This run uses the IHP SG13G2 PDK with a modified .lib file. The gates' delay, capacitance and power values were changed, so the results differ from those of the original IHP SG13G2. The other PDK files (.lef, .gds, wire RC) are unchanged.

File: src/rtl/voice_scheduler_pkg.sv
// Shared types and constants for the polyphonic voice scheduler and its
// per-voice parameter store.
package voice_scheduler_pkg;

    localparam int SLOT_LEN  = 4;
    localparam int DRAIN_LEN = 8;
    localparam int ADDR_W    = 10;
    localparam int SAMPLE_W  = 18;

    typedef enum logic [2:0] {
        IDLE,
        SCAN,
        ISSUE_R,
        ISSUE_L,
        HOLD1,
        HOLD2,
        DRAIN
    } sched_state_t;

    typedef struct packed {
        logic                gate;
        logic [ADDR_W-1:0]   spread;
        logic [SAMPLE_W-1:0] velocity;
        logic [SAMPLE_W-1:0] volume;
    } voice_params_t;

endpackage

File: src/rtl/voice_scheduler_param_ram.sv
// Per-voice register file: config write port, asynchronous read port for the
// scheduler, and a phase write-back port from the issue slot.
module voice_param_ram
    import voice_scheduler_pkg::*;
#(
    parameter  int NUM_VOICES = 16,
    parameter  int PHASE_W    = 24,
    localparam int IDX_W      = $clog2(NUM_VOICES)
) (
    input  logic               clk,
    input  logic               rst,
    input  logic               cfg_we,
    input  logic [IDX_W-1:0]   cfg_voice,
    input  voice_params_t      cfg_params,
    input  logic [PHASE_W-1:0] cfg_inc,
    input  logic [IDX_W-1:0]   rd_voice,
    output voice_params_t      rd_params,
    output logic [PHASE_W-1:0] rd_inc,
    output logic [PHASE_W-1:0] rd_phase,
    input  logic               wb_en,
    input  logic [IDX_W-1:0]   wb_voice,
    input  logic [PHASE_W-1:0] wb_phase
);

    voice_params_t      params_q [NUM_VOICES];
    logic [PHASE_W-1:0] inc_q    [NUM_VOICES];
    logic [PHASE_W-1:0] phase_q  [NUM_VOICES];
    logic               gate_rise;

    // A note-on restarts the voice from phase 0, even over a same-cycle write-back.
    assign gate_rise = cfg_we && cfg_params.gate && !params_q[cfg_voice].gate;

    always_ff @(posedge clk) begin
        if (rst) begin
            for (int i = 0; i < NUM_VOICES; i++) begin
                params_q[i] <= '0;
                inc_q[i]    <= '0;
                phase_q[i]  <= '0;
            end
        end else begin
            if (cfg_we) begin
                params_q[cfg_voice] <= cfg_params;
                inc_q[cfg_voice]    <= cfg_inc;
            end
            if (wb_en && !(gate_rise && (cfg_voice == wb_voice))) begin
                phase_q[wb_voice] <= wb_phase;
            end
            if (gate_rise) begin
                phase_q[cfg_voice] <= '0;
            end
        end
    end

    assign rd_params = params_q[rd_voice];
    assign rd_inc    = inc_q[rd_voice];
    assign rd_phase  = phase_q[rd_voice];

endmodule

File: src/rtl/voice_scheduler.sv
// Walks all voices once per sample tick, issuing right/left wavetable
// addresses plus envelope and velocity to the shared soundgen datapath.
module voice_scheduler
    import voice_scheduler_pkg::*;
#(
    parameter  int NUM_VOICES = 16,
    parameter  int PHASE_W    = 24,
    localparam int IDX_W      = $clog2(NUM_VOICES)
) (
    input  logic                clk,
    input  logic                rst,
    input  logic                tick48k,
    input  logic                cfg_we,
    input  logic [IDX_W-1:0]    cfg_voice,
    input  logic                cfg_gate,
    input  logic [PHASE_W-1:0]  cfg_inc,
    input  logic [ADDR_W-1:0]   cfg_spread,
    input  logic [SAMPLE_W-1:0] cfg_velocity,
    input  logic [SAMPLE_W-1:0] cfg_volume,
    output logic [ADDR_W-1:0]   wavetable_r,
    output logic                wavetable_r_valid,
    output logic [ADDR_W-1:0]   wavetable_l,
    output logic                wavetable_l_valid,
    output logic [SAMPLE_W-1:0] volume_adsr,
    output logic [SAMPLE_W-1:0] velocity,
    output logic                busy,
    output logic                overrun
);

    localparam int DRAIN_CNT_W = $clog2(DRAIN_LEN);

    sched_state_t           state, state_n;
    logic [IDX_W-1:0]       idx, idx_n;
    logic [DRAIN_CNT_W-1:0] drain_cnt, drain_cnt_n;
    logic                   last_voice;
    logic                   wb_en;
    logic                   issue;

    voice_params_t          cfg_params;
    voice_params_t          rd_params;
    logic [PHASE_W-1:0]     rd_inc, rd_phase;
    logic [PHASE_W-1:0]     lat_phase, lat_inc;
    logic [ADDR_W-1:0]      lat_spread;

    assign cfg_params = '{gate: cfg_gate, spread: cfg_spread,
                          velocity: cfg_velocity, volume: cfg_volume};

    voice_param_ram #(
        .NUM_VOICES(NUM_VOICES),
        .PHASE_W   (PHASE_W)
    ) u_ram (
        .clk       (clk),
        .rst       (rst),
        .cfg_we    (cfg_we),
        .cfg_voice (cfg_voice),
        .cfg_params(cfg_params),
        .cfg_inc   (cfg_inc),
        .rd_voice  (idx),
        .rd_params (rd_params),
        .rd_inc    (rd_inc),
        .rd_phase  (rd_phase),
        .wb_en     (wb_en),
        .wb_voice  (idx),
        .wb_phase  (lat_phase + lat_inc)
    );

    assign last_voice = (idx == IDX_W'(NUM_VOICES - 1));
    assign issue      = (state == SCAN) && rd_params.gate;

    always_comb begin
        state_n     = state;
        idx_n       = idx;
        drain_cnt_n = drain_cnt;
        wb_en       = 1'b0;
        case (state)
            IDLE: begin
                if (tick48k) begin
                    idx_n   = '0;
                    state_n = SCAN;
                end
            end
            SCAN: begin
                if (rd_params.gate) begin
                    state_n = ISSUE_R;
                end else if (last_voice) begin
                    state_n     = DRAIN;
                    drain_cnt_n = '0;
                end else begin
                    idx_n = idx + 1'b1;
                end
            end
            ISSUE_R: state_n = ISSUE_L;
            ISSUE_L: begin
                wb_en   = 1'b1;
                state_n = HOLD1;
            end
            HOLD1:   state_n = HOLD2;
            HOLD2: begin
                if (last_voice) begin
                    state_n     = DRAIN;
                    drain_cnt_n = '0;
                end else begin
                    idx_n   = idx + 1'b1;
                    state_n = SCAN;
                end
            end
            DRAIN: begin
                if (drain_cnt == DRAIN_CNT_W'(DRAIN_LEN - 1)) begin
                    state_n = IDLE;
                end else begin
                    drain_cnt_n = drain_cnt + 1'b1;
                end
            end
            default: state_n = IDLE;
        endcase
    end

    // Valid strobes are single-cycle and unconditional: soundgen has no
    // back-pressure, it consumes each address in the cycle its valid is high.
    always_ff @(posedge clk) begin
        if (rst) begin
            state             <= IDLE;
            idx               <= '0;
            drain_cnt         <= '0;
            busy              <= 1'b0;
            overrun           <= 1'b0;
            wavetable_r       <= '0;
            wavetable_l       <= '0;
            wavetable_r_valid <= 1'b0;
            wavetable_l_valid <= 1'b0;
            volume_adsr       <= '0;
            velocity          <= '0;
            lat_phase         <= '0;
            lat_inc           <= '0;
            lat_spread        <= '0;
        end else begin
            state             <= state_n;
            idx               <= idx_n;
            drain_cnt         <= drain_cnt_n;
            busy              <= (state_n != IDLE);
            overrun           <= overrun | (tick48k & busy);
            wavetable_r_valid <= issue;
            wavetable_l_valid <= (state == ISSUE_R);
            if (issue) begin
                wavetable_r <= rd_phase[PHASE_W-1 -: ADDR_W];
                volume_adsr <= rd_params.volume;
                velocity    <= rd_params.velocity;
                lat_phase   <= rd_phase;
                lat_inc     <= rd_inc;
                lat_spread  <= rd_params.spread;
            end
            if (state == ISSUE_R) begin
                wavetable_l <= wavetable_r + lat_spread;
            end
        end
    end

endmodule

File: config.mk
export PLATFORM = ihp-sg13g2
export DESIGN_NAME = voice_scheduler
export DESIGN_NICKNAME = d
export VERILOG_FILES = /design/src/rtl/voice_scheduler_pkg.sv /design/src/rtl/voice_scheduler_param_ram.sv /design/src/rtl/voice_scheduler.sv
export SDC_FILE = /design/constraint.sdc
export NUM_CORES = 2
export LEC_CHECK = 0
export ABC_AREA = 1
export BUFFER_PORTS_ARGS = -buffer_cell sg13g2_buf_2
export CORE_ASPECT_RATIO = 0.7
export CORE_MARGIN = 17
export CORE_UTILIZATION = 39
export CTS_CLUSTER_DIAMETER = 30
export CTS_CLUSTER_SIZE = 4
export DETAILED_ROUTE_END_ITERATION = 8
export LIB_FILES = /design/modified/sg13g2_stdcell_typ_1p20V_25C.lib
export SYNTH_ARGS = -nofsm -noshare
export SYNTH_HDL_FRONTEND = slang
export SYNTH_SLANG_ARGS = --single-unit
export TNS_END_PERCENT = 100
File: constraint.sdc
create_clock -name clk -period 1.55 [get_ports clk]
set_input_delay 0.31 -clock clk [delete_from_list [all_inputs] [get_ports clk]]
set_output_delay 0.31 -clock clk [all_outputs]
set_load 0.005 [all_outputs]
File: ihp-sg13g2_excerpts/config.mk
# Excerpt of ihp-sg13g2/config.mk
# The design's config.mk overrides what is set with ?=.
export DONT_USE_CELLS += \
sg13g2_lgcp_1 \
sg13g2_sighold \
sg13g2_slgcp_1 \
sg13g2_dfrbp_2
export IO_PLACER_V ?= Metal2
export IO_PLACER_H ?= Metal3
export CORE_MARGIN ?= 17.5
export PLACE_DENSITY ?= 0.65
export MIN_ROUTING_LAYER    ?= Metal2
export MAX_ROUTING_LAYER    ?= Metal5
File: ihp-sg13g2_excerpts/tech.lef
# Excerpt of ihp-sg13g2/lef/sg13g2_tech.lef
LAYER Metal2
  TYPE ROUTING ;
  DIRECTION VERTICAL ;
  PITCH 0.48 ;
  WIDTH 0.20 ;
END Metal2
LAYER Metal3
  TYPE ROUTING ;
  DIRECTION HORIZONTAL ;
  PITCH 0.42 ;
  WIDTH 0.20 ;
END Metal3
LAYER Metal4
  TYPE ROUTING ;
  DIRECTION VERTICAL ;
  PITCH 0.48 ;
  WIDTH 0.20 ;
END Metal4
LAYER Metal5
  TYPE ROUTING ;
  DIRECTION HORIZONTAL ;
  PITCH 0.42 ;
  WIDTH 0.20 ;
END Metal5
# Excerpt of ihp-sg13g2/lef/sg13g2_stdcell.lef
SITE CoreSite
  CLASS CORE ;
  SIZE 0.48 BY 3.78 ;
END CoreSite
File: ihp-sg13g2_excerpts/setRC.tcl
# Excerpt of ihp-sg13g2/setRC.tcl
# Resistance in kohm and capacitance in pF, per um of wire. Final timing uses extracted values instead.
set_layer_rc -layer Metal2 -resistance 2.53519E-03 -capacitance 1.69121E-04
set_layer_rc -layer Metal3 -resistance 1.54329E-03 -capacitance 1.82832E-04
set_layer_rc -layer Metal4 -resistance 6.31424E-04 -capacitance 1.66454E-04
set_layer_rc -layer Metal5 -resistance 6.84051E-04 -capacitance 8.57431E-05
set_wire_rc -signal -resistance 2.07259E-03 -capacitance 1.73072E-04
set_wire_rc -clock -resistance 2.48603E-03 -capacitance 1.44812E-04
File: ihp-sg13g2_excerpts/modified/cells.lib
/* modified .lib: these are not the original PDK's values */
/* Excerpt of the modified library that the flow read. It holds, for a selection of cell families,
   the type with the most instances after synthesis. Some cells of the worst setup path after layout
   are included. Some of that path's arcs have their delay table, with only the index points near
   the path's slews and loads. Where several tables fit an arc's edges, the slowest sets its delay;
   tables that set no delay on this path are left out. Further tables are examples, with their first
   few index points only. Other cells, attributes and tables are omitted. */
/* /design/modified/sg13g2_stdcell_typ_1p20V_25C.lib (modified) */
library (sg13g2_stdcell_typ_1p20V_25C) {
  delay_model : table_lookup;
  capacitive_load_unit (1,pf);
  leakage_power_unit : "1pW";
  time_unit : "1ns";
  voltage_unit : "1V";
  input_threshold_pct_fall : 50;
  input_threshold_pct_rise : 50;
  nom_voltage : 1.2;
  output_threshold_pct_fall : 50;
  output_threshold_pct_rise : 50;
  slew_lower_threshold_pct_fall : 20;
  slew_lower_threshold_pct_rise : 20;
  slew_upper_threshold_pct_fall : 80;
  slew_upper_threshold_pct_rise : 80;
  power_lut_template (POWER_7x7ds1) {
    variable_1 : input_transition_time;
    variable_2 : total_output_net_capacitance;
  }
  lu_table_template (TIMING_DELAY_7x7ds1) {
    variable_1 : input_net_transition;
    variable_2 : total_output_net_capacitance;
  }
  power_lut_template (passive_POWER_7x1ds1) {
    variable_1 : input_transition_time;
  }
  cell (sg13g2_a21oi_1) {
    area : 9.072;
    cell_leakage_power : 122.49;
    pin (Y) {
      direction : "output";
      function : "!((A1*A2)+B1)";
      timing () {
        related_pin : "A1";
        timing_sense : negative_unate;
        timing_type : combinational;
        cell_rise (TIMING_DELAY_7x7ds1) {
          index_1 ("0.0186, 0.0966, 0.174");
          index_2 ("0.001, 0.0234");
          values ( \
            "0.0300225, 0.11437", \
            "0.0464946, 0.135144", \
            "0.0555114, 0.152609" \
          );
        }
      }
    }
    pin (A1) {
      direction : "input";
      capacitance : 0.00298378;
    }
    pin (A2) {
      direction : "input";
      capacitance : 0.003019;
    }
    pin (B1) {
      direction : "input";
      capacitance : 0.00284951;
    }
  }
  cell (sg13g2_and4_1) {
    area : 14.5152;
    cell_leakage_power : 294.703;
    pin (X) {
      direction : "output";
      function : "(A*B*C*D)";
      timing () {
        related_pin : "A";
        timing_sense : positive_unate;
        timing_type : combinational;
        cell_rise (TIMING_DELAY_7x7ds1) {
          index_1 ("0.0186, 0.0966, 0.174");
          index_2 ("0.001, 0.0234");
          values ( \
            "0.111507, 0.192717", \
            "0.140983, 0.222865", \
            "0.165056, 0.247837" \
          );
        }
      }
    }
    pin (A) {
      direction : "input";
      capacitance : 0.00163514;
    }
    pin (B) {
      direction : "input";
      capacitance : 0.0017221;
    }
    pin (C) {
      direction : "input";
      capacitance : 0.00171892;
    }
    pin (D) {
      direction : "input";
      capacitance : 0.00172441;
    }
  }
  cell (sg13g2_buf_1) {
    area : 7.2576;
    cell_leakage_power : 156.65;
    pin (X) {
      direction : "output";
      function : "A";
      timing () {
        related_pin : "A";
        timing_sense : positive_unate;
        timing_type : combinational;
        cell_rise (TIMING_DELAY_7x7ds1) {
          index_1 ("0.0186, 0.0966, 0.174");
          index_2 ("0.001, 0.0234");
          values ( \
            "0.0367787, 0.0853331", \
            "0.061401, 0.110429", \
            "0.0768031, 0.126376" \
          );
        }
      }
    }
    pin (A) {
      direction : "input";
      capacitance : 0.00194652;
    }
  }
  cell (sg13g2_buf_2) {
    area : 9.072;
    pin (X) {
      direction : "output";
      function : "A";
      timing () {
        related_pin : "A";
        timing_sense : positive_unate;
        timing_type : combinational;
        cell_rise (TIMING_DELAY_7x7ds1) {
          index_1 ("0.0186, 0.0966, 0.174");
          index_2 ("0.001, 0.0468");
          values ( \
            "0.0414905, 0.0933895", \
            "0.0691962, 0.121895", \
            "0.0871224, 0.140917" \
          );
        }
      }
    }
    pin (A) {
      direction : "input";
      capacitance : 0.00225256;
    }
  }
  cell (sg13g2_dfrbpq_1) {
    area : 48.9888;
    cell_leakage_power : 995.506;
    pin (Q) {
      direction : "output";
      function : "IQ";
    }
    pin (CLK) {
      direction : "input";
      capacitance : 0.00191108;
      internal_power () {
        rise_power (passive_POWER_7x1ds1) {
          index_1 ("0.0186, 0.0966, 0.174");
          values ( \
            "0.0117096, 0.0113001, 0.0113281" \
          );
        }
      }
    }
    pin (D) {
      direction : "input";
      capacitance : 0.000979538;
    }
    pin (RESET_B) {
      direction : "input";
      capacitance : 0.0035098;
    }
    ff (IQ,IQN) {
      clear : "RESET_B'";
      clocked_on : "CLK";
      next_state : "D";
    }
  }
  cell (sg13g2_dfrbpq_2) {
    area : 50.8032;
    pin (Q) {
      direction : "output";
      function : "IQ";
      timing () {
        related_pin : "CLK";
        timing_sense : non_unate;
        timing_type : rising_edge;
        cell_rise (TIMING_DELAY_7x7ds1) {
          index_1 ("0.0186, 0.0966");
          index_2 ("0.001, 0.0468");
          values ( \
            "0.169154, 0.241637", \
            "0.207078, 0.279553" \
          );
        }
      }
    }
    pin (CLK) {
      direction : "input";
      capacitance : 0.00191755;
    }
    pin (D) {
      direction : "input";
      capacitance : 0.000982063;
    }
    pin (RESET_B) {
      direction : "input";
      capacitance : 0.0035402;
    }
    ff (IQ,IQN) {
      clear : "RESET_B'";
      clocked_on : "CLK";
      next_state : "D";
    }
  }
  cell (sg13g2_inv_1) {
    area : 5.4432;
    cell_leakage_power : 109.626;
    pin (Y) {
      direction : "output";
      function : "!(A)";
      timing () {
        related_pin : "A";
        timing_sense : negative_unate;
        timing_type : combinational;
        cell_rise (TIMING_DELAY_7x7ds1) {
          index_1 ("0.0186, 0.0966, 0.174");
          index_2 ("0.001, 0.0234, 0.039");
          values ( \
            "0.0156292, 0.0645216, 0.0973841", \
            "0.0302734, 0.096808, 0.13098", \
            "0.0375891, 0.122383, 0.16054" \
          );
        }
      }
    }
    pin (A) {
      direction : "input";
      capacitance : 0.00217926;
    }
  }
  cell (sg13g2_mux2_1) {
    area : 18.144;
    cell_leakage_power : 495.141;
    pin (X) {
      direction : "output";
      function : "(!S*A0)+(S*A1)";
      timing () {
        related_pin : "A0";
        timing_sense : positive_unate;
        timing_type : combinational;
        cell_rise (TIMING_DELAY_7x7ds1) {
          index_1 ("0.0186, 0.0966, 0.174");
          index_2 ("0.001, 0.0234");
          values ( \
            "0.0536561, 0.101618", \
            "0.0777754, 0.125964", \
            "0.0941884, 0.142983" \
          );
        }
      }
    }
    pin (A0) {
      direction : "input";
      capacitance : 0.00239127;
    }
    pin (A1) {
      direction : "input";
      capacitance : 0.00248076;
    }
    pin (S) {
      direction : "input";
      capacitance : 0.00434327;
    }
  }
  cell (sg13g2_nand2_1) {
    area : 7.2576;
    cell_leakage_power : 81.2456;
    pin (Y) {
      direction : "output";
      function : "!(A*B)";
      internal_power () {
        related_pin : "B";
        rise_power (POWER_7x7ds1) {
          index_1 ("0.0186, 0.0966, 0.174");
          index_2 ("0.001, 0.0234, 0.039");
          values ( \
            "0.00230178, 0.00247588, 0.00244675", \
            "0.00212177, 0.00231524, 0.00232138", \
            "0.00225905, 0.00224248, 0.00228626" \
          );
        }
      }
    }
    pin (A) {
      direction : "input";
      capacitance : 0.00268391;
    }
    pin (B) {
      direction : "input";
      capacitance : 0.00276965;
    }
  }
  cell (sg13g2_nand2_2) {
    area : 10.8864;
    pin (Y) {
      direction : "output";
      function : "!(A*B)";
      timing () {
        related_pin : "A";
        timing_sense : negative_unate;
        timing_type : combinational;
        cell_rise (TIMING_DELAY_7x7ds1) {
          index_1 ("0.0186, 0.0966");
          index_2 ("0.001, 0.0468, 0.078");
          values ( \
            "0.0134936, 0.0572174, 0.0858436", \
            "0.0257215, 0.0853723, 0.114992" \
          );
        }
      }
    }
    pin (A) {
      direction : "input";
      capacitance : 0.00520021;
    }
    pin (B) {
      direction : "input";
      capacitance : 0.00531321;
    }
  }
  cell (sg13g2_nand4_1) {
    area : 10.8864;
    pin (Y) {
      direction : "output";
      function : "!(A*B*C*D)";
      timing () {
        related_pin : "A";
        timing_sense : negative_unate;
        timing_type : combinational;
        cell_fall (TIMING_DELAY_7x7ds1) {
          index_1 ("0.0186, 0.0966, 0.174");
          index_2 ("0.001, 0.0234");
          values ( \
            "0.0377139, 0.155899", \
            "0.0549673, 0.177871", \
            "0.067124, 0.199812" \
          );
        }
      }
    }
    pin (A) {
      direction : "input";
      capacitance : 0.00267006;
    }
    pin (B) {
      direction : "input";
      capacitance : 0.00279962;
    }
    pin (C) {
      direction : "input";
      capacitance : 0.00281704;
    }
    pin (D) {
      direction : "input";
      capacitance : 0.00278939;
    }
  }
  cell (sg13g2_nor2_1) {
    area : 7.2576;
    cell_leakage_power : 157.555;
    pin (Y) {
      direction : "output";
      function : "!(A+B)";
      timing () {
        related_pin : "A";
        timing_sense : negative_unate;
        timing_type : combinational;
        cell_rise (TIMING_DELAY_7x7ds1) {
          index_1 ("0.0186, 0.0966");
          index_2 ("0.001, 0.0234, 0.039");
          values ( \
            "0.0339778, 0.140063, 0.212784", \
            "0.0531446, 0.165272, 0.238238" \
          );
        }
      }
    }
    pin (A) {
      direction : "input";
      capacitance : 0.00240214;
    }
    pin (B) {
      direction : "input";
      capacitance : 0.00230606;
    }
  }
  cell (sg13g2_o21ai_1) {
    area : 9.072;
    cell_leakage_power : 259.612;
    pin (Y) {
      direction : "output";
      function : "!((A1+A2)*B1)";
      timing () {
        related_pin : "B1";
        timing_sense : negative_unate;
        timing_type : combinational;
        when : "(!A1 * A2)";
        cell_rise (TIMING_DELAY_7x7ds1) {
          index_1 ("0.0186, 0.0966, 0.174");
          index_2 ("0.001, 0.0234");
          values ( \
            "0.0159889, 0.0633564", \
            "0.0304951, 0.0898262", \
            "0.0381325, 0.111905" \
          );
        }
      }
      internal_power () {
        related_pin : "B1";
        rise_power (POWER_7x7ds1) {
          index_1 ("0.0186, 0.0966, 0.174");
          index_2 ("0.001, 0.0234, 0.039");
          values ( \
            "0.0027273, 0.00355435, 0.00354208", \
            "0.00248032, 0.00317425, 0.00323701", \
            "0.0027191, 0.0029413, 0.00316088" \
          );
        }
      }
    }
    pin (A1) {
      direction : "input";
      capacitance : 0.00343898;
    }
    pin (A2) {
      direction : "input";
      capacitance : 0.00340741;
    }
    pin (B1) {
      direction : "input";
      capacitance : 0.00327382;
    }
  }
  cell (sg13g2_or2_1) {
    area : 9.072;
    cell_leakage_power : 170.045;
    pin (X) {
      direction : "output";
      function : "(A+B)";
      timing () {
        related_pin : "A";
        timing_sense : positive_unate;
        timing_type : combinational;
        cell_rise (TIMING_DELAY_7x7ds1) {
          index_1 ("0.0186, 0.0966, 0.174");
          index_2 ("0.001, 0.0234, 0.039");
          values ( \
            "0.0501664, 0.108883, 0.147539", \
            "0.0832421, 0.142425, 0.181127", \
            "0.104572, 0.164529, 0.203195" \
          );
        }
      }
    }
    pin (A) {
      direction : "input";
      capacitance : 0.00172812;
    }
    pin (B) {
      direction : "input";
      capacitance : 0.00160798;
    }
  }
  cell (sg13g2_tiehi) {
    area : 7.2576;
    cell_leakage_power : 61.5501;
    pin (L_HI) {
      direction : "output";
      function : "1";
    }
  }
  cell (sg13g2_xor2_1) {
    area : 14.5152;
    cell_leakage_power : 194.058;
    pin (X) {
      direction : "output";
      function : "(A^B)";
      timing () {
        related_pin : "A";
        timing_sense : non_unate;
        timing_type : combinational;
        cell_rise (TIMING_DELAY_7x7ds1) {
          index_1 ("0.0186, 0.0966");
          index_2 ("0.001, 0.0234, 0.039");
          values ( \
            "0.046981, 0.152534, 0.224826", \
            "0.0698717, 0.179014, 0.251542" \
          );
        }
      }
    }
    pin (A) {
      direction : "input";
      capacitance : 0.00390678;
    }
    pin (B) {
      direction : "input";
      capacitance : 0.00349221;
    }
  }
}
The following results are with the modified .lib, not the original.
# After elaboration in Yosys (flattened, before gate mapping)
# Memories as Yosys holds them, arrays and structs flattened. A register that Yosys moved wholly into a read port is not among the register bits.
# Cells that the tools add are included.
[classes] reduce_logical=17 bitwise_logic=2 muxes=42 eq_ne=12 n_addsub=4
[ops] op="24-bit 2-to-1 mux" n=3
[ops] op="24-bit OR reduction" n=3
[ops] op="47-bit 2-to-1 mux" n=1
[ops] op="47-bit OR reduction" n=1
[ops] op="4-bit 2-to-1 mux" n=11
[ops] op="24-bit adder" n=1
[ops] op="3-bit 2-to-1 mux" n=8
[ops] op="3-bit one-hot mux with 7 select lines" n=1
[ops] op="1-bit 2-to-1 mux" n=16
[ops] op="3-bit == test, second input constant" n=4
[ops] op="4-bit one-hot mux with 3 select lines" n=1
[ops] op="10-bit adder" n=1
[ops] op="3-bit one-hot mux with 3 select lines" n=1
[ops] op="3-bit nonzero test" n=3
[ops] op="3-bit by 2-bit == test with 1-bit output, second input constant" n=2
[ops] op="2-bit inequality test, second input constant" n=3
[ops] op="3-bit AND reduction" n=2
[ops] op="1-bit logical AND" n=5
[ops] op="4-bit by 1-bit adder with 4-bit output, second input constant" n=1
[ops] op="4-bit == test" n=1
[ops] op="4-bit == test, second input constant" n=1
[ops] op="3-bit by 1-bit adder with 3-bit output, second input constant" n=1
[ops] op="3-bit by 1-bit == test with 1-bit output, second input constant" n=1
[ops] op="3-bit zero test" n=1
[ops] op="3 further kinds" n=4
[word_totals] mem_count=3 in_bits=79 regBits=104 elab_cells=93 ram_bits=1520
[memory_table] name="u_ram.params_q" words=16 width=47 rd=2 rd_ports_with_merged_regs=1 write_ports=16 line="voice_scheduler_param_ram.sv:25" rtl="voice_params_t params_q [NUM_VOICES];"
[memory_table] name="u_ram.inc_q" words=16 width=24 rd=1 rd_ports_with_merged_regs=1 write_ports=16 line="voice_scheduler_param_ram.sv:26" rtl="logic [PHASE_W-1:0] inc_q [NUM_VOICES];"
[memory_table] name="u_ram.phase_q" words=16 width=24 rd=1 rd_ports_with_merged_regs=1 write_ports=16 line="voice_scheduler_param_ram.sv:27" rtl="logic [PHASE_W-1:0] phase_q [NUM_VOICES];"

# Longest topological paths before layout
# An unclocked memory read counts as a cell.
[depth] depth_word=11 depth_mapped=31 depth_no_buf=29

# Cells and area by module
# Synthesis repeated with hierarchy kept, for this count alone.
[unflattened] cells_unflattened=9644 area_unflattened_um2=149929.2
[modules_own_cells] mod="voice_param_ram" instances=1 seq_area_each_um2=74463.0 cells_each=8880 area_each_um2=138757.9
[modules_own_cells] mod="voice_scheduler" instances=1 seq_area_each_um2=5780.7 cells_each=764 area_each_um2=11171.3

# Worst setup path after synthesis
# No wires, ideal clock.
[synth_path] path_kind="register to register" startpoint="register lat_inc[0] (read register of u_ram.inc_q)" endpoint="memory u_ram.phase_q[15][20]" setup_slack_ps=212 period_less_slack_ps=1338 setup_time_ps=119 n_path_buf=2 stages_incl_launch_ff=28 t_required_ps=1431 arrival_time_ps=1219 cell_sequence="dfrbpq_1 > nand2_2 > o21ai_1 > nand2_2 > nand2_2 > nand2_2 > nand2_2 > nand3_1 > nand2_2 > nand2_2 > nand2_2 > nand3_1 > nand2b_2 > nand3_1 > nand2_2 > nand3_1 > nand2_2 > nand3_1 > nand2_2 > nand3_1 > nand2_2 > nand2_2 > o21ai_1 > nand2b_1 > buf_8 > buf_16 > nand3_1 > a21oi_2"
[synth_lines] element="from (decl)" line="voice_scheduler.sv:42" rtl="logic [PHASE_W-1:0] lat_phase, lat_inc;"
[synth_lines] element="to (decl)" line="voice_scheduler_param_ram.sv:27"

# The excerpt's cells in the synthesized netlist
[synth_cell_usage] cell_type="o21ai_1" n=2033 total_area_um2=18443.4
[synth_cell_usage] cell_type="nand2_1" n=1862 total_area_um2=13513.7
[synth_cell_usage] cell_type="dfrbpq_1" n=1642 total_area_um2=80439.6
[synth_cell_usage] cell_type="a21oi_1" n=822 total_area_um2=7457.2
[synth_cell_usage] cell_type="buf_1" n=812 total_area_um2=5893.2
[synth_cell_usage] cell_type="inv_1" n=674 total_area_um2=3668.7
[synth_cell_usage] cell_type="nor2_1" n=383 total_area_um2=2779.7
[synth_cell_usage] cell_type="buf_2" n=67 total_area_um2=607.8
[synth_cell_usage] cell_type="mux2_1" n=39 total_area_um2=707.6
[synth_cell_usage] cell_type="xor2_1" n=25 total_area_um2=362.9
[synth_cell_usage] cell_type="and4_1" n=24 total_area_um2=348.4
[synth_cell_usage] cell_type="nand2_2" n=17 total_area_um2=185.1
[synth_cell_usage] cell_type="or2_1" n=6 total_area_um2=54.4
[synth_cell_usage] cell_type="nand4_1" n=3 total_area_um2=32.7
[synth_cell_usage] cell_type="tiehi" n=1 total_area_um2=7.3
[synth_cell_usage] cell_type="other types (18)" n=912 total_area_um2=9613.2
[synth_cell_usage] cell_type="total" n=9322 total_area_um2=144114.7

# Worst setup path after layout, arc by arc
# Extracted parasitics: loads include the wires, and delays are computed at the effective capacitance, not at the whole load.
[layout_launch] path_kind="register to register" launch_clk_at_ns=0.3077
[layout_arcs] cell_type="dfrbpq_2" arc="CLK->Q" edges="rise->rise" input_wire_delay_ns=0.0000 input_slew_ns=0.0136 load_pF=0.0150 arc_delay_ns=0.1887
[layout_arcs] cell_type="buf_2" arc="A->X" edges="rise->rise" input_wire_delay_ns=0.0002 input_slew_ns=0.0440 load_pF=0.0094 arc_delay_ns=0.0600
[layout_arcs] cell_type="nand2_2" arc="A->Y" edges="rise->fall" input_wire_delay_ns=0.0001 input_slew_ns=0.0231 load_pF=0.0092 arc_delay_ns=0.0311
[layout_arcs] cell_type="o21ai_1" arc="B1->Y" edges="fall->rise" input_wire_delay_ns=0.0001 input_slew_ns=0.0257 load_pF=0.0130 arc_delay_ns=0.0432
[layout_arcs] cell_type="nand2_2" arc="A->Y" edges="rise->fall" input_wire_delay_ns=0.0002 input_slew_ns=0.0963 load_pF=0.0060 arc_delay_ns=0.0408
[layout_arcs] cell_type="nand2_2" arc="A->Y" edges="fall->rise" input_wire_delay_ns=0.0001 input_slew_ns=0.0288 load_pF=0.0100 arc_delay_ns=0.0240
[layout_arcs] cell_type="nand2_2" arc="A->Y" edges="rise->fall" input_wire_delay_ns=0.0000 input_slew_ns=0.0239 load_pF=0.0061 arc_delay_ns=0.0267
[layout_arcs] cell_type="nand2_2" arc="A->Y" edges="fall->rise" input_wire_delay_ns=0.0000 input_slew_ns=0.0249 load_pF=0.0086 arc_delay_ns=0.0219
[layout_arcs] cell_type="nand3_1" arc="A->Y" edges="rise->fall" input_wire_delay_ns=0.0001 input_slew_ns=0.0213 load_pF=0.0061 arc_delay_ns=0.0502
[layout_arcs] cell_type="nand2_2" arc="A->Y" edges="fall->rise" input_wire_delay_ns=0.0000 input_slew_ns=0.0505 load_pF=0.0128 arc_delay_ns=0.0314
[layout_arcs] cell_type="nand2_2" arc="A->Y" edges="rise->fall" input_wire_delay_ns=0.0002 input_slew_ns=0.0265 load_pF=0.0060 arc_delay_ns=0.0271
[layout_arcs] cell_type="nand2_2" arc="A->Y" edges="fall->rise" input_wire_delay_ns=0.0000 input_slew_ns=0.0244 load_pF=0.0068 arc_delay_ns=0.0200
[layout_arcs] cell_type="(+4 left out)"
[layout_arcs] cell_type="nand3_1" arc="A->Y" edges="rise->fall" input_wire_delay_ns=0.0001 input_slew_ns=0.0220 load_pF=0.0099 arc_delay_ns=0.0654
[layout_arcs] cell_type="nand2_2" arc="A->Y" edges="fall->rise" input_wire_delay_ns=0.0001 input_slew_ns=0.0688 load_pF=0.0068 arc_delay_ns=0.0282
[layout_arcs] cell_type="nand3_1" arc="A->Y" edges="rise->fall" input_wire_delay_ns=0.0001 input_slew_ns=0.0218 load_pF=0.0103 arc_delay_ns=0.0670
[layout_arcs] cell_type="nand2_2" arc="B->Y" edges="fall->rise" input_wire_delay_ns=0.0001 input_slew_ns=0.0709 load_pF=0.0060 arc_delay_ns=0.0326
[layout_arcs] cell_type="nand3_1" arc="A->Y" edges="rise->fall" input_wire_delay_ns=0.0000 input_slew_ns=0.0232 load_pF=0.0069 arc_delay_ns=0.0539
[layout_arcs] cell_type="nand2_2" arc="A->Y" edges="fall->rise" input_wire_delay_ns=0.0001 input_slew_ns=0.0524 load_pF=0.0149 arc_delay_ns=0.0340
[layout_arcs] cell_type="buf_1" arc="A->X" edges="rise->rise" input_wire_delay_ns=0.0002 input_slew_ns=0.0293 load_pF=0.0038 arc_delay_ns=0.0462
[layout_arcs] cell_type="nand4_1" arc="A->Y" edges="rise->fall" input_wire_delay_ns=0.0000 input_slew_ns=0.0188 load_pF=0.0097 arc_delay_ns=0.0837
[layout_arcs] cell_type="nand3_1" arc="A->Y" edges="fall->rise" input_wire_delay_ns=0.0001 input_slew_ns=0.0937 load_pF=0.0491 arc_delay_ns=0.1336
[layout_arcs] cell_type="buf_1" arc="A->X" edges="rise->rise" input_wire_delay_ns=0.0003 input_slew_ns=0.1412 load_pF=0.0153 arc_delay_ns=0.1018
[layout_arcs] cell_type="nand3_1" arc="B->Y" edges="rise->fall" input_wire_delay_ns=0.0001 input_slew_ns=0.0536 load_pF=0.0039 arc_delay_ns=0.0547
[layout_arcs] cell_type="a21oi_1" arc="A1->Y" edges="fall->rise" input_wire_delay_ns=0.0000 input_slew_ns=0.0400 load_pF=0.0042 arc_delay_ns=0.0466
[layout_path_end] arrival_time_ns=1.8107 t_required_ns=1.7427 setup_slack_ns=-0.0679

The following results are with the modified .lib, not the original.
==> flow_summary.json <==
{
  "cts_tree": "built",
  "setup_viol": 22,
  "wl_um": 412000,
  "portBuffers": 138,
  "regArea_um2": 80400,
  "power_mw": 156,
  "placed_cells_incl_taps": 11900,
  "worst-path-max-fanout": 4,
  "hp-start": "cfg_inc[5]",
  "period_needed_ns": 1.62,
  "clkSlewWorstSetupHoldPaths_ns": 0.01,
  "ios": 139,
  "grt_max_degree": 17,
  "rr_startpoint": "lat_inc[1]",
  "drive_gt1_share_pct": 11.0,
  "r2r-end": "u_ram.phase_q[0][22]",
  "yosysUniqueCellTypes": 33,
  "clkSinkCount": 1642,
  "hp-class": "input port to register",
  "drt_pass1_iterations": 5,
  "ys_warn_count": 1,
  "core_area_um2": 368000,
  "fillers": 20000,
  "wl_per_cell_um": 32.4,
  "fin_crit_sh_pct": 104,
  "vias": 76400,
  "worstSetupPathType": "register to register",
  "grt_util_all_layers_pct": 12.3,
  "hold_ws_ns": 0.144,
  "gp_congestion": 0.524,
  "drtIter0Drc": 5405,
  "outcome": "finished, violations left",
  "leakagePower_nw": 14500,
  "routed-wl-metal3_um": 195000,
  "synthTopCellsByArea": "dfrbpq_1 (56%), o21ai_1 (13%), nand2_1 (9.4%)",
  "yosysMostFrequentCell": "o21ai_1",
  "drv_fanout": 8,
  "die_x_um": 761,
  "grt_pass1_vias": 75500,
  "cts_buffers": 610,
  "critical_path_required_ns": 1.74,
  "avgSynthCellArea_um2": 15.5,
  "final_antenna_net_count": 0,
  "tightestPinTransition_ns": 0.585,
  "h-tree-depth": 7,
  "ff2ff_setup_slack_ns": -0.07,
  "grt_pass1_wl_um": 596000,
  "reg2reg_depth": 27,
  "clock_path_buffers": 4,
  "seq_area_frac_synth_pct": 55.8,
  "num_tap_cells": 0,
  "multi_input_area_um2": 53100,
  "cp.arrival_ns": 1.81,
  "ys_ff_latch": 1642,
  "worst_clock_skew_ns": 0.0222,
  "synth_common_cells": "o21ai_1 (2033), nand2_1 (1862), dfrbpq_1 (1642)",
  "yosysTopAreaCell": "dfrbpq_1",
  "netlist_area_um2": 144000,
  "floorplan.rows": 134,
  "grt_remaining_overflow": 0,
  "clock_tree.root_cell": "buf_16",
  "whs_endpoint": "u_ram.inc_q[2][5]",
  "clk-insertion-delay-late_ns": 0.32,
  "end_kind": "register",
  "drc": 0,
  "violations": "fanout limit, setup timing",
  "area.growth.synth_to_final_pct": 35.1,
  "p_per_area_nw_per_um2": 800,
  "synthCells": 9322,
  "synth_top_cell_area_share_pct": 55.8,
  "dr_wl_metal4_um": 23600,
  "critPathLaunchType": "register",
  "drt-vias-per-instance": 6.01,
  "maxSlewViolCount": 0,
  "synth_ff_type": "dfrbpq_1",
  "nets": 12600,
  "grt_setup_unrepaired": "true",
  "fin_cells": 12700,
  "dp_slack_ns": -0.120,
  "maxUsedRoutingLayer": "Metal5",
  "setup_ws_ns": -0.0679,
  "vdd_drop_max_v": 0.0403,
  "fmax_mhz": 618,
  "dp_hpwl_um": 310000,
  "finalHoldViolCount": 0,
  "initial_core_util_pct": 39.2,
  "die_y_um": 543,
  "maxSlewHeadroom_pct": 76.7,
  "dieArea_um2": 413000,
  "antenna_found_initial": 3,
  "whs_path_depth": 3,
  "maxCapViolCount": 0,
  "wl_metal2_um": 190000
}
==> layer usage <==
metal / track usage (%) / vias to the layer above
Metal1: - / 37200
Metal2: 27.4 / 35900
Metal5: 0.242 / -
Metal4: 0.495 / 135
Metal3: 21.7 / 3214
==> metrics by stage <==
stage          setup TNS (ns)  instance area, µm²  utilization (%)
2_1_floorplan               0              156000                -
3_3_place_gp            -8.20              163000             44.3
3_5_place_dp            -7.04              163000             44.4
4_1_cts                     0              194000             52.7
5_1_grt                 -4.56              195000             52.9
6_report               -0.891              195000             52.9
==> flip-flops by register name, summed over array words and instances (netlist names), 4 cells and up, named ones only <==
name            flops
u_ram.inc_q       384
lat_spread         10
u_ram.params_q    752
u_ram.phase_q     384
lat_inc            24
wavetable_r         9
wavetable_l        10
volume_adsr        18
lat_phase          15
velocity           18
idx                 4
==> cells by family (layout without fill, tap and decap cells) <==
group	after synthesis	count (layout)	synth area share, %
AO/OA/AOI/OAI	3176	3176	20.6
XOR/XNOR	43	43	0.433
buffers and inverters	1574	3326	7.38
flip-flops	1642	1642	55.8
multiplexers	39	39	0.491
other	1	1644	0.00504
AND/OR/NAND/NOR	2847	2847	15.2
==> power by group <==
part	internal (mW)	switching, mW
Combinational	3.50	7.56
Sequential	62.2	0.373
Clock	64.1	18.1
Total	130	26.0
==> layout by cell type, fill, tap and decap left out, types with 13 or more instances in the layout <==
cell type	netlist	layout
buf_1	812	1297
a221oi_1	52	52
o21ai_1	2033	2033
inv_2	0	58
a22oi_1	178	178
dfrbpq_1	1642	1638
a21o_1	84	84
nor2b_1	42	42
inv_1	674	674
nor3_1	13	13
nand2b_1	213	212
xor2_1	25	25
and4_1	24	23
nor2_1	383	379
nand2_1	1862	1851
mux2_1	39	39
buf_8	7	16
buf_16	3	649
a21oi_1	822	818
tiehi	1	1642
nand3_1	271	271
buf_2	67	613
xnor2_1	18	18
nand2_2	17	28
==> cell type report <==
class	instances	share of cell area, %
Inverter	674	1.88
Clock inverter	58	0.216
Tie cell	1642	6.12
Timing Repair Buffer	1825	7.59
Sequential cell	1642	41.3
Multi-Input combinational cell	6105	27.3
Antenna cell	2	0.00559
Clock buffer	769	15.6
==> worst max-delay path: stages, from the launching register on <==
cell	delay, ns
dfrbpq_2	0.19
buf_2	0.06
nand2_2	0.03
o21ai_1	0.04
nand2_2	0.04
nand2_2	0.02
nand2_2	0.03
nand2_2	0.02
nand3_1	0.05
nand2_2	0.03
nand2_2	0.03
nand2_2	0.02
nand3_1	0.07
nand2b_2	0.03
nand3_1	0.06
nand2_2	0.03
nand3_1	0.07
nand2_2	0.03
nand3_1	0.07
nand2_2	0.03
nand3_1	0.05
nand2_2	0.03
buf_1	0.05
nand4_1	0.08
nand3_1	0.13
buf_1	0.10
nand3_1	0.05
a21oi_1	0.05
==> worst max-delay path by stage <==
stage / cells after the start / slack [ns] / startpoint / end
finish: 27 / -0.07 / lat_inc[1] / u_ram.phase_q[0][22]
floorplan: 27 / 0.21 / lat_inc[0] / u_ram.phase_q[15][20]
CTS: 11 / 0.008 / register / lat_spread[1]
global placement: 15 / -0.11 / cfg_voice[1] / u_ram.phase_q[3][21]
global route: 27 / -0.16 / lat_inc[1] / u_ram.phase_q[12][22]
detailed placement: 15 / -0.12 / cfg_voice[1] / u_ram.phase_q[3][20]
==> timing repair <==
| item | CTS | global route |
|---|---|---|
| hold buffers | 10 | 1 |
| setup buffers | 0 | 28 |
| pin swaps | 0 | 50 |
| setup endpoints to repair | 1 | 184 |
| gates cloned | 0 | 0 |
| hold endpoints to repair | 17 | 2 |
| gates resized for setup | 1 | 82 |
(Power assumes the default switching activity.)
